--- config.mk ---
export PLATFORM = asap7
export DESIGN_NAME = pipelined_csel_adder
export DESIGN_NICKNAME = d
export VERILOG_FILES = /design/src/rtl/pipelined_csel_adder.sv
export SDC_FILE = /design/constraint.sdc
export NUM_CORES = 1
export LEC_CHECK = 0
export BUFFER_PORTS_ARGS = -buffer_cell BUFx4_ASAP7_75t_R
export CORE_MARGIN = 1
export CORE_UTILIZATION = 35
export CORNER = WC
export CTS_CLUSTER_SIZE = 40
export DETAILED_ROUTE_END_ITERATION = 16
export HOLD_SLACK_MARGIN = 3.0
export PLACE_DENSITY = 0.5
export SLEW_MARGIN = 0
export SYNTH_ARGS = -nofsm -noshare
export SYNTH_HDL_FRONTEND = slang
export SYNTH_SLANG_ARGS = --single-unit
--- constraint.sdc ---
# times in ps, capacitances in fF
create_clock -name clk -period 2880 [get_ports clk]
set_input_delay 864 -clock clk [delete_from_list [all_inputs] [get_ports clk]]
set_output_delay 864 -clock clk [all_outputs]
set_load 2 [all_outputs]
--- src/rtl/pipelined_csel_adder.sv ---
`default_nettype none
// ============================================================================
// pipelined_csel_adder : pipelined carry-select adder/subtractor with a
//                        valid/ready stream interface and overflow flag.
// Revision 1.0
// ============================================================================
module pipelined_csel_adder #(
    parameter int WIDTH       = 64,
    parameter int BLOCK_WIDTH = 16,
    parameter int TAG_WIDTH   = 4
) (
    input  logic                 clk,
    input  logic                 rst_n,
    input  logic                 in_valid,
    output logic                 in_ready,
    input  logic [WIDTH-1:0]     in_a,
    input  logic [WIDTH-1:0]     in_b,
    input  logic                 in_cin,
    input  logic                 in_sub,
    input  logic [TAG_WIDTH-1:0] in_tag,
    output logic                 out_valid,
    input  logic                 out_ready,
    output logic [WIDTH-1:0]     out_sum,
    output logic                 out_cout,
    output logic                 out_ovf,
    output logic [TAG_WIDTH-1:0] out_tag
);

    localparam int C_BW       = (BLOCK_WIDTH < 1) ? 1 : BLOCK_WIDTH;
    localparam int NUM_BLOCKS = WIDTH / C_BW;
    localparam int C_SEG_W    = C_BW + 1;

    if ((BLOCK_WIDTH < 1) || ((WIDTH % C_BW) != 0) || (NUM_BLOCKS < 1)) begin : g_param_check
        $error("pipelined_csel_adder: WIDTH must be a non-zero multiple of BLOCK_WIDTH");
    end

    typedef logic [NUM_BLOCKS-1:0][C_SEG_W-1:0] spec_t;

    // Per-stage state: resolved low sum bits, carry out of the last resolved
    // segment, A^B of the MSB (to recover the carry into the MSB), and the
    // speculative segment pairs still waiting for their carry.
    logic [NUM_BLOCKS-1:0] r_valid;
    logic [WIDTH-1:0]      r_sum   [NUM_BLOCKS];
    logic                  r_carry [NUM_BLOCKS];
    logic                  r_axb   [NUM_BLOCKS];
    logic [TAG_WIDTH-1:0]  r_tag   [NUM_BLOCKS];
    spec_t                 r_s0    [NUM_BLOCKS];
    spec_t                 r_s1    [NUM_BLOCKS];

    logic [NUM_BLOCKS-1:0] w_n_valid;
    logic [WIDTH-1:0]      w_n_sum   [NUM_BLOCKS];
    logic                  w_n_carry [NUM_BLOCKS];
    logic                  w_n_axb   [NUM_BLOCKS];
    logic [TAG_WIDTH-1:0]  w_n_tag   [NUM_BLOCKS];
    spec_t                 w_n_s0    [NUM_BLOCKS];
    spec_t                 w_n_s1    [NUM_BLOCKS];

    logic                  r_out_valid;
    logic [WIDTH-1:0]      r_out_sum;
    logic                  r_out_cout;
    logic                  r_out_ovf;
    logic [TAG_WIDTH-1:0]  r_out_tag;

    logic                  w_stall;
    logic [WIDTH-1:0]      w_b_eff;
    logic                  w_cin_eff;
    logic                  w_ovf;

    assign w_stall   = r_out_valid && !out_ready;
    assign in_ready  = rst_n && !w_stall;
    assign w_b_eff   = in_sub ? ~in_b : in_b;
    assign w_cin_eff = in_sub | in_cin;

    for (genvar gi = 0; gi < NUM_BLOCKS; gi++) begin : g_stage
        logic [C_SEG_W-1:0] w_sel;
        logic [WIDTH-1:0]   w_sum;
        logic               w_unused_spec;

        if (gi == 0) begin : g_first
            spec_t w_s0;
            spec_t w_s1;
            for (genvar gj = 0; gj < NUM_BLOCKS; gj++) begin : g_seg
                assign w_s0[gj] = {1'b0, in_a[gj*C_BW +: C_BW]} + {1'b0, w_b_eff[gj*C_BW +: C_BW]};
                assign w_s1[gj] = w_s0[gj] + C_SEG_W'(1);
            end
            assign w_sel = w_cin_eff ? w_s1[0] : w_s0[0];
            always_comb begin
                w_sum           = '0;
                w_sum[C_BW-1:0] = w_sel[C_BW-1:0];
            end
            assign w_n_valid[gi] = in_valid;
            assign w_n_axb[gi]   = in_a[WIDTH-1] ^ w_b_eff[WIDTH-1];
            assign w_n_tag[gi]   = in_tag;
            assign w_n_s0[gi]    = w_s0;
            assign w_n_s1[gi]    = w_s1;
        end else begin : g_next
            assign w_sel = r_carry[gi-1] ? r_s1[gi-1][gi] : r_s0[gi-1][gi];
            always_comb begin
                w_sum                   = r_sum[gi-1];
                w_sum[gi*C_BW +: C_BW]  = w_sel[C_BW-1:0];
            end
            assign w_n_valid[gi] = r_valid[gi-1];
            assign w_n_axb[gi]   = r_axb[gi-1];
            assign w_n_tag[gi]   = r_tag[gi-1];
            assign w_n_s0[gi]    = r_s0[gi-1];
            assign w_n_s1[gi]    = r_s1[gi-1];
        end

        assign w_n_sum[gi]   = w_sum;
        assign w_n_carry[gi] = w_sel[C_BW];
        // Already-resolved segments of a pair are carried but never read again.
        assign w_unused_spec = ^{r_s0[gi], r_s1[gi]};
    end

    // Carry into the MSB is sum_msb ^ a_msb ^ b_msb; overflow compares it with cout.
    assign w_ovf = r_sum[NUM_BLOCKS-1][WIDTH-1] ^ r_axb[NUM_BLOCKS-1] ^ r_carry[NUM_BLOCKS-1];

    always_ff @(posedge clk) begin
        if (!rst_n) begin
            r_valid <= '0;
            for (int i = 0; i < NUM_BLOCKS; i++) begin
                r_sum[i]   <= '0;
                r_carry[i] <= 1'b0;
                r_axb[i]   <= 1'b0;
                r_tag[i]   <= '0;
                r_s0[i]    <= '0;
                r_s1[i]    <= '0;
            end
            r_out_valid <= 1'b0;
            r_out_sum   <= '0;
            r_out_cout  <= 1'b0;
            r_out_ovf   <= 1'b0;
            r_out_tag   <= '0;
        end else if (!w_stall) begin
            r_valid <= w_n_valid;
            for (int i = 0; i < NUM_BLOCKS; i++) begin
                if (w_n_valid[i]) begin
                    r_sum[i]   <= w_n_sum[i];
                    r_carry[i] <= w_n_carry[i];
                    r_axb[i]   <= w_n_axb[i];
                    r_tag[i]   <= w_n_tag[i];
                    r_s0[i]    <= w_n_s0[i];
                    r_s1[i]    <= w_n_s1[i];
                end
            end
            r_out_valid <= r_valid[NUM_BLOCKS-1];
            if (r_valid[NUM_BLOCKS-1]) begin
                r_out_sum  <= r_sum[NUM_BLOCKS-1];
                r_out_cout <= r_carry[NUM_BLOCKS-1];
                r_out_ovf  <= w_ovf;
                r_out_tag  <= r_tag[NUM_BLOCKS-1];
            end
        end
    end

    assign out_valid = r_out_valid;
    assign out_sum   = r_out_sum;
    assign out_cout  = r_out_cout;
    assign out_ovf   = r_out_ovf;
    assign out_tag   = r_out_tag;

endmodule
`default_nettype wire

After elaboration in Yosys (flattened, before gate mapping)
Memories as Yosys holds them, arrays and structs flattened. A register that Yosys moved wholly into a read port is not among the register bits.
Index checks and enable logic that the tools add are counted.
{"block": "word_totals", "wordCells": 101, "inputBits": 138, "output_inout_bits": 72, "ramBits": 824, "reg_bits": 71, "mem_count": 6}
{"block": "classes", "n_mux": 46, "reduce_logical": 6, "add_sub_neg": 8, "bitwise": 30}
{"memory": "r_s0", "words": 4, "word_bits": 68, "rd": 3, "rd_clocked_by_memory_dff": 0, "wr": 4, "line_no": "47", "text": "spec_t r_s0 [NUM_BLOCKS];"}
{"memory": "r_s1", "words": 4, "word_bits": 68, "rd": 3, "rd_clocked_by_memory_dff": 0, "wr": 4, "line_no": "48", "text": "spec_t r_s1 [NUM_BLOCKS];"}
{"memory": "r_sum", "words": 4, "word_bits": 64, "rd": 4, "rd_clocked_by_memory_dff": 0, "wr": 4, "line_no": "43", "text": "logic [WIDTH-1:0] r_sum [NUM_BLOCKS];"}
{"memory": "r_tag", "words": 4, "word_bits": 4, "rd": 4, "rd_clocked_by_memory_dff": 1, "wr": 4, "line_no": "46", "text": "logic [TAG_WIDTH-1:0] r_tag [NUM_BLOCKS];"}
{"memory": "r_axb", "words": 4, "word_bits": 1, "rd": 4, "rd_clocked_by_memory_dff": 0, "wr": 4, "line_no": "45", "text": "logic r_axb [NUM_BLOCKS];"}
{"memory": "r_carry", "words": 4, "word_bits": 1, "rd": 4, "rd_clocked_by_memory_dff": 0, "wr": 4, "line_no": "44", "text": "logic r_carry [NUM_BLOCKS];"}
{"cell": "68-bit two-way mux", "n": 8}
{"cell": "64-bit two-way mux", "n": 5}
{"cell": "16-bit by 16-bit adder with 17-bit output", "n": 4}
{"cell": "17-bit by 1-bit adder with 17-bit output, second input constant", "n": 4}
{"cell": "17-bit two-way mux", "n": 4}
{"cell": "64-bit inverter", "n": 1}
{"cell": "1-bit two-way mux", "n": 25}
{"cell": "1-bit OR", "n": 25}
{"cell": "4-bit two-way mux", "n": 4}
{"cell": "1-bit logical NOT", "n": 3}
{"cell": "1-bit bitwise XOR", "n": 3}
{"cell": "1-bit logical AND", "n": 2}
{"cell": "2-bit AND reduction", "n": 1}
{"cell": "1-bit inverter", "n": 1}

Logic depth before layout (Yosys ltp)
Gate-level depths: netlist (run 1).
{"block": "depth", "ltp_word": 6, "ltp_mapped": 24, "mapped_depth_nobuf": 14}

Least setup slack after synthesis (run 1)
Ideal clock, no wire load.
{"block": "synth_timing", "path_type": "input-to-reg", "from": "input port in_sub", "to": "memory r_s1[0][31] (netlist name)", "path_slack_ps": 939.7, "path_buffers": 10, "t_arrival_ps": 1931.8, "required_ps": 2871.5, "setup_ps": 8.5, "cell_stages": 24, "cell_sequence": "BUFx6f -> BUFx12f -> BUFx4f -> BUFx6f -> BUFx3 -> BUFx2 -> BUFx2 -> BUFx2 -> BUFx2 -> XOR2x2 -> NAND2x1 -> FAx1 -> INVx1 -> OR3x1 -> AO21x1 -> AOI21x1 -> OA211x2 -> OA211x2 -> AND4x1 -> AND5x1 -> AND2x2 -> XNOR2x2 -> AO32x1 -> BUFx2"}
{"item": "start: declaration", "line_no": "19", "text": "input logic in_sub,"}
{"item": "end: declaration", "line_no": "48"}

Final worst setup path (run 1)
{"block": "layout_timing", "from": "input port rst_n", "to": "output port in_ready"}
{"block": "layout_via", "elab_chain_len": 1}
{"item": "start: declaration", "line_no": "13", "text": "input logic rst_n,"}
{"item": "1-bit logical AND", "line_no": "70", "text": "assign in_ready = rst_n && !w_stall;"}
{"item": "end: declaration", "line_no": "15", "text": "output logic in_ready,"}
Every way passes these cells.

==> results of run 1 <==
-- final timing paths --
check	to	slack, ps	depth (start not counted)
worst max-delay path	in_ready	761	4
worst min-delay path	r_sum[0][220]	60	1
worst max register to register	out_sum[0]	2118	5
worst min register to register	r_sum[0][220]	60	1
-- sequential cells by signal (all words and copies together), names as in the netlist --
| name | count |
|---|---|
| r_axb | 4 |
| out_tag | 4 |
| out_valid | 1 |
| out_ovf | 1 |
| r_tag | 16 |
| r_s1 | 102 |
| out_cout | 1 |
| out_sum | 64 |
| r_sum | 160 |
| r_carry | 4 |
| r_valid | 4 |
| r_s0 | 102 |
-- layer usage --
| metal | GRT usage | vias to the layer above | share of wire |
|---|---|---|---|
| M7 | 0 | - | 0 |
| M6 | 0 | 0 | 0 |
| M5 | 0.01458 | 0 | 0.027 |
| M4 | 0.01285 | 135 | 0.067 |
| M3 | 0.1171 | 1030 | 0.39 |
| M2 | 0.2187 | 13830 | 0.51 |
| M1 | - | 9901 | - |
-- synth_stat cells --
cell type  count  area (um2)
OR3x1        351       30.71
NAND3x1        4      0.6415
OA22x2        11       1.604
OR4x1         12       1.225
NOR2x1        27       2.362
AO21x1       192       16.80
AO31x2         6       1.400
BUFx3          7      0.6124
DFFHQNx1     463       135.0
AOI211x1       2      0.3499
XOR2x2        70       11.23
BUFx2        264       19.25
AO32x1        17       1.983
OA21x2        57       5.817
AO22x1        14       1.837
BUFx12f        1      0.2624
BUFx4f         3      0.3499
AO211x2        8       1.866
INVx2          1     0.05832
AND3x1        94       8.223
AND2x2       129       11.28
AND4x2         1      0.1166
OAI21x1      327       38.14
FAx1           2      0.4082
AOI221x1       2      0.4082
XNOR2x2      175       28.07
OR2x2         56       4.899
XNOR2x1        3      0.5249
OA211x2      128       14.93
AND4x1        15       1.531
AND5x1         6      0.6998
OA31x2         5       1.094
NAND2x1       91       7.961
BUFx6f         2      0.2916
AO221x1       45       6.561
NOR3x1        15       2.406
OAI22x1       19       2.770
OR5x1          5      0.5832
AOI21x1       16       1.866
INVx1        226       9.885
MAJx2         22       2.887
-- worst max-delay path: stages --
cell and delay [ps]:
BUFx4 56, INVx4 108, NOR2x1 97, BUFx4 72
-- through the flow --
| step | hold slack [ps] | worst slack [ps] |
|---|---|---|
| 6_report | 59.85 | 760.8 |
| 3_5_place_dp | 74.36 | 791.7 |
| 2_1_floorplan | 72.81 | 939.7 |
| 4_1_cts | 61.36 | 790.6 |
| 5_1_grt | 63.96 | 761.4 |
| 3_3_place_gp | 73.73 | 796.1 |
-- layout by cell type (no fill, tap or decap), types with 7 or more instances in the layout --
cell / count
MAJx2: 22
XOR2x2: 70
AOI21x1: 16
AND2x2: 129
AND3x1: 94
AND4x1: 15
INVx1: 225
BUFx2: 8
OA22x2: 11
BUFx16f: 22
XNOR2x2: 175
AO32x1: 17
AO22x1: 14
OA21x2: 57
OR3x1: 351
NOR3x1: 15
OR2x2: 56
AO21x1: 191
BUFx5: 12
DFFHQNx1: 463
NOR2x1: 27
AO221x1: 45
BUFx4: 208
OR4x1: 12
OAI21x1: 327
OAI22x1: 19
BUFx10: 7
NAND2x1: 91
OA211x2: 128
AO211x2: 8
-- area by class of cell --
class | instances | area share
tap | 303 | 0.02192
clock inverter | 6 | 0.001375
timing repair buffer | 235 | 0.05939
multi-input combinational | 1927 | 0.5289
sequential | 463 | 0.3349
clock buffer | 40 | 0.02865
inverter | 227 | 0.02481
-- kinds of logic (layout without fill, tap and decap cells) --
kind of cell,count (synthesis),count (layout),share of synthesized area
AOI/OAI and AO/OA,849,849,0.2571
and+or+nand+nor,806,806,0.1917
buffers and inverters,504,508,0.08104
DFF,463,463,0.3563
xor gates and xnor gates,248,248,0.1051
adders and majority gates,24,24,0.008697
-- power groups by stage --
stage / logic (uW) / clock network, uW / registers (uW)
6_report: 98.4 / 120 / 173
5_1_grt: 104 / 126 / 174
4_1_cts: 98.9 / 122 / 173
3_5_place_dp: 98.8 / 0 / 178
3_3_place_gp: 97.9 / 0 / 178
2_1_floorplan: 84.6 / 0 / 177
==> out/results.tsv, run 1 <==
metric	value	unit
run status	finished clean	
Cells after DPL	3155	
Max-Cap Viols	0	
clock transition at the registers of the reported paths	25	ps
sequential fraction of the synthesis area	0.3563	
Post-Syn Nets	3034	
GP Congestion	0.5394	
Startpoint Class	input port	
Port Buffers	209	
DR vias	24900	
Slew headroom	0.1830	
Worst-Margin Slew	261.4	ps
core area	1073	um2
Comb pwr share	0.251	
Filler Cell Count	5096	
M3 routed WL	3044	um
Data arrival, critical path	1255	ps
depth of the CTS H-tree	1	
Yosys cell types	41	
CP Class	input port to primary output	
clk sinks	463	
flops & latches, synth	463	
Final Max Tran Viols	0	
clock root cell	BUFx8	
FF+latch area	135.0	um2
Clock Skew	18.81	ps
Syn-to-layout area delta	6.384	%
Vias/cell	7.778	
largest net degree at the start of global routing	105	
Num CTS Buffers	25	
fin crit period	2119	ps
Ys Warns	1	
crit-path max FO	71	
clock power share	0.306	
WL M2	3962	um
Worst-Skew Late Latency	142	ps
Post-Syn Instances	2894	
worst flop-to-flop path startpoint	r_valid[3]	
fin cells	3201	
Mapped Area	378.9	um2
global-route usage over all layers	0.07343	
Min-Delay Path Class	register to register	
Core Rows	121	
drt pass-1 iters	4	
syn_area_per_cell	0.1309	um2
Pwr Density	971.0	nW/um2
die width	34.90	um
TritonCTS clock tree	done	
DIE AREA	1218	um2
sequential share of power	0.443	
Avg WL per Cell	2.415	um
period utilisation layout	0.7358	
switching part of the total	0.2643	
GRT overflow	0	
# hold bufs at CTS	0	
nets@finish	3019	
Setup TNS Final	0	ps
# diodes	0	
static leakage	5.098	uW
Setup Viol. Count Final	0	
post-DP HPWL	5467	um
wire length on M4	518	um
Initial Util	0.3532	
Clock Path Buffers	3	
vias in the first global route	21970	
Max Clock Freq	471.9	MHz
switching power	103.5	uW
share of cells above drive strength 1	0.3285	
post-route cell area	403.1	um2
Fin. Hold Viols	0	
Top Ports	210	
worst ir drop on vdd	0.0005184	V
final core occ	0.3758	
final wirelength	7731	um
Cell Area, Placed	391.0	um2
Post-CTS Setup Bufs	0	
Critical Path RT	2016	ps
drt initial violations	757	
RSZ-0062 raised after global routing	false	
crit path capture type	primary output	
Routed Antenna Nets	0	
footprint of the multi-input gates	213.2	um2
post-cts resize count	0	
die extent in y	34.90	um
worst hold start	r_sum[0][156]	
internal cell power	282.8	uW
Critical Path Start	rst_n	
total power draw	391.4	uW
first-pass GRT wire length	12000	um
# DRC	0	
(Power assumes the default switching activity.)
==> inputs of run 2 (changes only) <==
ABC_AREA = 1   (was default)
PLACE_DENSITY = 0.52   (was 0.5)
clock period = 1697 ps   (was 2880 ps; I/O delays follow)
==> out/results.tsv, run 2 <==
metric	value	unit	change
run status	finished clean		unchanged
Post-CTS Setup Bufs	0		unchanged
core area	1006	um2	was 1073 um2
Num CTS Buffers	24		was 25
syn_area_per_cell	0.1217	um2	was 0.1309 um2
Setup TNS Final	0	ps	unchanged
die width	33.94	um	was 34.90 um
Worst-Skew Late Latency	136	ps	was 142 ps
worst ir drop on vdd	0.0008733	V	was 0.0005184 V
DIE AREA	1152	um2	was 1218 um2
first-pass GRT wire length	10320	um	was 12000 um
Max Clock Freq	715.2	MHz	
Worst-Margin Slew	276.4	ps	was 261.4 ps
slowest stage delay, CP	143	ps	was 108 ps
sequential fraction of the synthesis area	0.3782		was 0.3563
vias in the first global route	19210		was 21970
period utilisation layout	0.8239		
final wirelength	6665	um	was 7731 um
RSZ-0062 raised after global routing	false		unchanged
Ys Warns	1		unchanged
Cell Area, Placed	353.2	um2	was 391.0 um2
Startpoint Class	input port		unchanged
CP Class	input port to primary output		unchanged
Slew headroom	0.1363		was 0.1830
switching part of the total	0.2794		was 0.2643
max reg flops	160		unchanged
GRT overflow	0		unchanged
Avg WL per Cell	2.201	um	was 2.415 um
Synth area leaders	DFFHQNx1 38%, AO32x1 11%, BUFx2 9.4%		was DFFHQNx1 36%, OAI21x1 10%, OR3x1 8.1%
nets@finish	2858		was 3019
Clock Path Buffers	3		unchanged
Setup Viol. Count Final	0		unchanged
crit path capture type	primary output		unchanged
WL M2	3253	um	was 3962 um
M3 routed WL	2733	um	was 3044 um
Min-Delay Path Class	register to register		unchanged
clock transition at the registers of the reported paths	26	ps	was 25 ps
top-count cell post-synth	INVx1		was DFFHQNx1
WP buf/inv	3		unchanged
internal cell power	452.4	uW	was 282.8 uW
Port Buffers	209		unchanged
Post-synth top flop	DFFHQNx1		unchanged
post-cts resize count	0		unchanged
drt initial violations	434		was 757
Mapped Area	356.9	um2	was 378.9 um2
R2R setup slack	898	ps	was 2118 ps
die extent in y	33.94	um	was 34.90 um
Post-Syn Nets	3074		was 3034
flops & latches, synth	463		unchanged
sequential share of power	0.454		was 0.443
switching power	177.1	uW	was 103.5 uW
clk sinks	463		unchanged
clock root cell	BUFx8		unchanged
Comb pwr share	0.246		was 0.251
DR vias	21220		was 24900
Routed Antenna Nets	0		unchanged
# diodes	0		unchanged
Cells after DPL	2985		was 3155
Top Ports	210		unchanged
global-route usage over all layers	0.06803		was 0.07343
asr flop ratio synth	0		unchanged
Critical Path RT	1188	ps	was 2016 ps
final core occ	0.3621		was 0.3758
depth of the CTS H-tree	1		unchanged
Critical Path Most Common Cell	BUFx4		unchanged
most frequent cells after synthesis	580 x INVx1, 463 x DFFHQNx1, 462 x BUFx2		was 463 x DFFHQNx1, 351 x OR3x1, 327 x OAI21x1
# hold bufs at CTS	0		unchanged
crit-path max FO	42		was 71
static leakage	4.306	uW	was 5.098 uW
Initial Util	0.3547		was 0.3532
Fin. Hold Viols	0		unchanged
drt pass-1 iters	4		unchanged
Core Rows	117		was 121
largest area contributor in the netlist	DFFHQNx1		unchanged
Vias/cell	7.009		was 7.778
Clock Skew	14.43	ps	was 18.81 ps
critical path cell sequence	BUFx4 -> INVx1 -> NOR2x1 -> BUFx4		was BUFx4 -> INVx4 -> NOR2x1 -> BUFx4
post-DP HPWL	5087	um	was 5467 um
fin cells	3028		was 3201
GP Congestion	0.5436		was 0.5394
most frequent cells in the layout	576 x INVx1, 463 x DFFHQNx1, 329 x AO32x1		was 463 x DFFHQNx1, 351 x OR3x1, 327 x OAI21x1
largest net degree at the start of global routing	116		was 105
top cell type's share of synthesized area	0.3782		was 0.3563
cell at the slowest stage of the critical path	INVx1		was INVx4
Syn-to-layout area delta	2.091	%	was 6.384%
biggest regs	r_sum: 160 flops, r_s0: 102 flops, r_s1: 102 flops		unchanged
Worst path top cell family by delay	buffers and inverters		unchanged
wire length on M4	504	um	was 518 um
Post-Syn Instances	2934		was 2894
most common cell after layout, fill and taps aside	INVx1		was DFFHQNx1
Top reg by flops	r_sum		unchanged
Max-Cap Viols	0		unchanged
share of cells above drive strength 1	0.2713		was 0.3285
Data arrival, critical path	889	ps	was 1255 ps
TritonCTS clock tree	done		unchanged
post-route cell area	364.4	um2	was 403.1 um2
clock power share	0.300		was 0.306
# DRC	0		unchanged
Yosys cell types	39		was 41
fin crit period	1398	ps	
Pwr Density	1739	nW/um2	was 971.0 nW/um2
Final Max Tran Viols	0		unchanged
## run 2: area by class of cell
type	instances	area, um2
Clock inverter	4	0.5395
Inverter	587	25.92
Multi-Input combinational cell	1413	160.7
Fill cell	4823	642.0
Timing Repair Buffer	229	23.08
Tap cell	293	8.544
Sequential cell	463	135.0
Clock buffer	39	10.63
## run 2: kinds of logic (layout without fill, tap and decap cells)
group / after synthesis / in the layout / synth area share
DFF: 463 / 463 / 0.3782
buffers and inverters: 1058 / 859 / 0.1716
xor gates and xnor gates: 183 / 183 / 0.08235
AOI/OAI and AO/OA: 718 / 718 / 0.2276
adders and majority gates: 5 / 5 / 0.002247
and+or+nand+nor: 507 / 507 / 0.1379
## run 2: power groups by stage
stage	Combinational [uW]	Clock, uW	Sequential (uW)
after floorplan	142	0	296
after global placement	156	0	297
after detailed placement	157	0	297
after CTS	157	192	288
after global routing	165	200	288
final	156	190	288
## run 2: worst paths after layout
kind,start,endpoint,cells past startpoint
setup / recovery,rst_n,in_ready,4
hold / removal,r_s1[0][35],r_s1[0][35],1
setup reg to reg,out_valid,r_sum[0][217],6
hold reg to reg,r_s1[0][35],r_s1[0][35],1
## run 2: metal layers
| metal | global-route usage | vias to the layer above |
|---|---|---|
| M1 | - | 8788 |
| M2 | 0.1868 | 11490 |
| M3 | 0.1175 | 813 |
| M4 | 0.01830 | 133 |
| M5 | 0.01228 | 2 |
| M6 | 0 | 0 |
| M7 | 0 | - |
## run 2: metrics by stage
| stage | total power [uW] | setup slack, ps | hold WS, ps |
|---|---|---|---|
| 2_1_floorplan | 438.3 | 512.1 | 74.35 |
| 6_report | 633.8 | 298.8 | 77.37 |
| 5_1_grt | 653.4 | 270.5 | 80.73 |
| 3_5_place_dp | 454.0 | 295.3 | 77.72 |
| 3_3_place_gp | 452.5 | 299.2 | 77.05 |
| 4_1_cts | 637.7 | 293.2 | 77.76 |
==> inputs of run 3 (changes only) <==
ABC_AREA = 0   (was 1)
PLACE_DENSITY = 0.5   (was 0.52)
clock period = 1380 ps   (was 1697 ps; I/O delays follow)
==> out/results.tsv, run 3 (synthesized netlist as in run 1, its figures left out) <==
metric	value	unit	change
run status	finished clean		unchanged
Post-CTS Setup Bufs	0		unchanged
Syn-to-layout area delta	6.326	%	was 2.091%
fin crit period	1119	ps	
internal cell power	565.3	uW	was 452.4 uW
Fin. Hold Viols	0		unchanged
Min-Delay Path Class	register to register		unchanged
clock transition at the registers of the reported paths	25	ps	was 26 ps
clock power share	0.283		was 0.300
post-cts resize count	0		unchanged
sequential share of power	0.460		was 0.454
TritonCTS clock tree	done		unchanged
core area	1073	um2	was 1006 um2
Clock Path Buffers	3		unchanged
GRT overflow	0		unchanged
Slew headroom	0.1246		was 0.1363
Final Max Tran Viols	0		unchanged
Top Ports	210		unchanged
Routed Antenna Nets	0		unchanged
CP Class	input port to primary output		unchanged
global-route usage over all layers	0.07388		was 0.06803
crit path capture type	primary output		unchanged
R2R setup slack	754	ps	was 898 ps
post-route cell area	402.9	um2	was 364.4 um2
max reg flops	160		unchanged
total power draw	785.0	uW	was 633.8 uW
drt initial violations	788		was 434
final wirelength	7803	um	was 6665 um
crit-path max FO	41		was 42
Worst-Margin Slew	280.1	ps	was 276.4 ps
worst flop-to-flop path startpoint	out_valid		unchanged
Critical Path RT	966	ps	was 1188 ps
die extent in y	34.90	um	was 33.94 um
# diodes	0		unchanged
Core Rows	121		was 117
Startpoint Class	input port		unchanged
Vias/cell	7.673		was 7.009
Comb pwr share	0.256		was 0.246
FF-to-FF path depth	8		was 6
vias in the first global route	21440		was 19210
switching part of the total	0.2734		was 0.2794
clock root cell	BUFx8		unchanged
Max Clock Freq	893.8	MHz	
clk sinks	463		unchanged
DR vias	24680		was 21220
Pwr Density	1949	nW/um2	was 1739 nW/um2
Setup TNS Final	0	ps	unchanged
most frequent cells in the layout	463 x DFFHQNx1, 351 x OR3x1, 327 x OAI21x1		was 576 x INVx1, 463 x DFFHQNx1, 329 x AO32x1
worst ir drop on vdd	0.001170	V	was 0.0008733 V
depth of the CTS H-tree	1		unchanged
# hold bufs at CTS	0		unchanged
switching power	214.6	uW	was 177.1 uW
share of cells above drive strength 1	0.3322		was 0.2713
die width	34.90	um	was 33.94 um
Critical Path Start	rst_n		unchanged
largest net degree at the start of global routing	114		was 116
post-DP HPWL	5718	um	was 5087 um
nets@finish	3036		was 2858
# DRC	0		unchanged
drt pass-1 iters	4		unchanged
RSZ-0062 raised after global routing	false		unchanged
static leakage	5.079	uW	was 4.306 uW
GP Congestion	0.5476		was 0.5436
biggest regs	r_sum: 160 flops, r_s0: 102 flops, r_s1: 102 flops		unchanged
most common cell after layout, fill and taps aside	DFFHQNx1		was INVx1
period utilisation layout	0.8108		
Data arrival, critical path	705	ps	was 889 ps
first-pass GRT wire length	11950	um	was 10320 um
Initial Util	0.3532		was 0.3547
Cell Area, Placed	392.3	um2	was 353.2 um2
Avg WL per Cell	2.426	um	was 2.201 um
Worst-Skew Late Latency	138	ps	was 136 ps
Top reg by flops	r_sum		unchanged
Port Buffers	209		unchanged
DIE AREA	1218	um2	was 1152 um2
Clock Skew	14.27	ps	was 14.43 ps
Num CTS Buffers	25		was 24
Setup Viol. Count Final	0		unchanged
RR Endpoint	r_sum[0][2]		was r_sum[0][217]
worst setup path endpoint	in_ready		unchanged
Max-Cap Viols	0		unchanged
-- run 3: changes by cell type in the layout (fill, tap and decap cells not counted), sizes merged, moves of 102 or more --
cell,previous run,this run
INV,590,232
XNOR2,37,178
AO32,329,17
OA21,159,57
OAI21,75,327
NAND2,250,91
OR3,8,351
OA211,0,128
AO21,47,192
-- run 3: layout make-up --
| type | count | area (um2) |
|---|---|---|
| well taps | 303 | 8.835 |
| clock inverters | 6 | 0.7727 |
| multi-input cells | 1927 | 213.2 |
| fillers | 5129 | 669.8 |
| repair buffers | 252 | 25.30 |
| flip-flops and latches | 463 | 135.0 |
| inverters | 227 | 10.00 |
| clock buffers | 39 | 9.754 |
-- run 3: layer usage --
metal  GRT usage  share of wire  wire [um]
M4       0.01388          0.063        495
M2        0.2214           0.52       4062
M3        0.1178           0.40       3085
M7             0              0          0
M6             0              0          0
M5       0.01227          0.021        160
-- run 3: stage by stage --
step / setup slack, ps / util / hold slack (ps) / instances
after global placement: 168.7 / 0.3658 / 74.58 / 3172
after floorplan: 3.670 / - / 72.81 / 2894
after detailed placement: 163.4 / 0.3658 / 74.28 / 3172
after CTS: 269.1 / 0.3756 / 64.63 / 3217
final: 261.1 / 0.3756 / 62.82 / 3217
after global routing: 245.6 / 0.3756 / 65.82 / 3217
-- run 3: power by group through the flow --
stage	logic (uW)	registers (uW)	clock network, uW
global placement	200	372	0
detailed placement	202	372	0
finish	201	361	222
global route	212	362	235
CTS	202	361	227
floorplan	173	369	0
-- run 3: worst min path at each step --
stage               slack (ps)           from             to  depth (start not counted)
global route                66    r_s1[0][44]   r_s1[0][112]                          1
global placement            75   r_s0[0][123]   r_s0[0][191]                          1
detailed placement          74    r_tag[2][3]    r_tag[3][3]                          1
floorplan                   73    r_s0[0][40]   r_s0[0][108]                          1
CTS                         65  r_sum[0][163]  r_sum[0][227]                          1
finish                      63  r_sum[0][163]  r_sum[0][227]                          1
-- run 3: critical path, stage by stage --
cell and delay, ps:
BUFx4 67, INVx4 74, NOR2x1 62, BUFx4 61
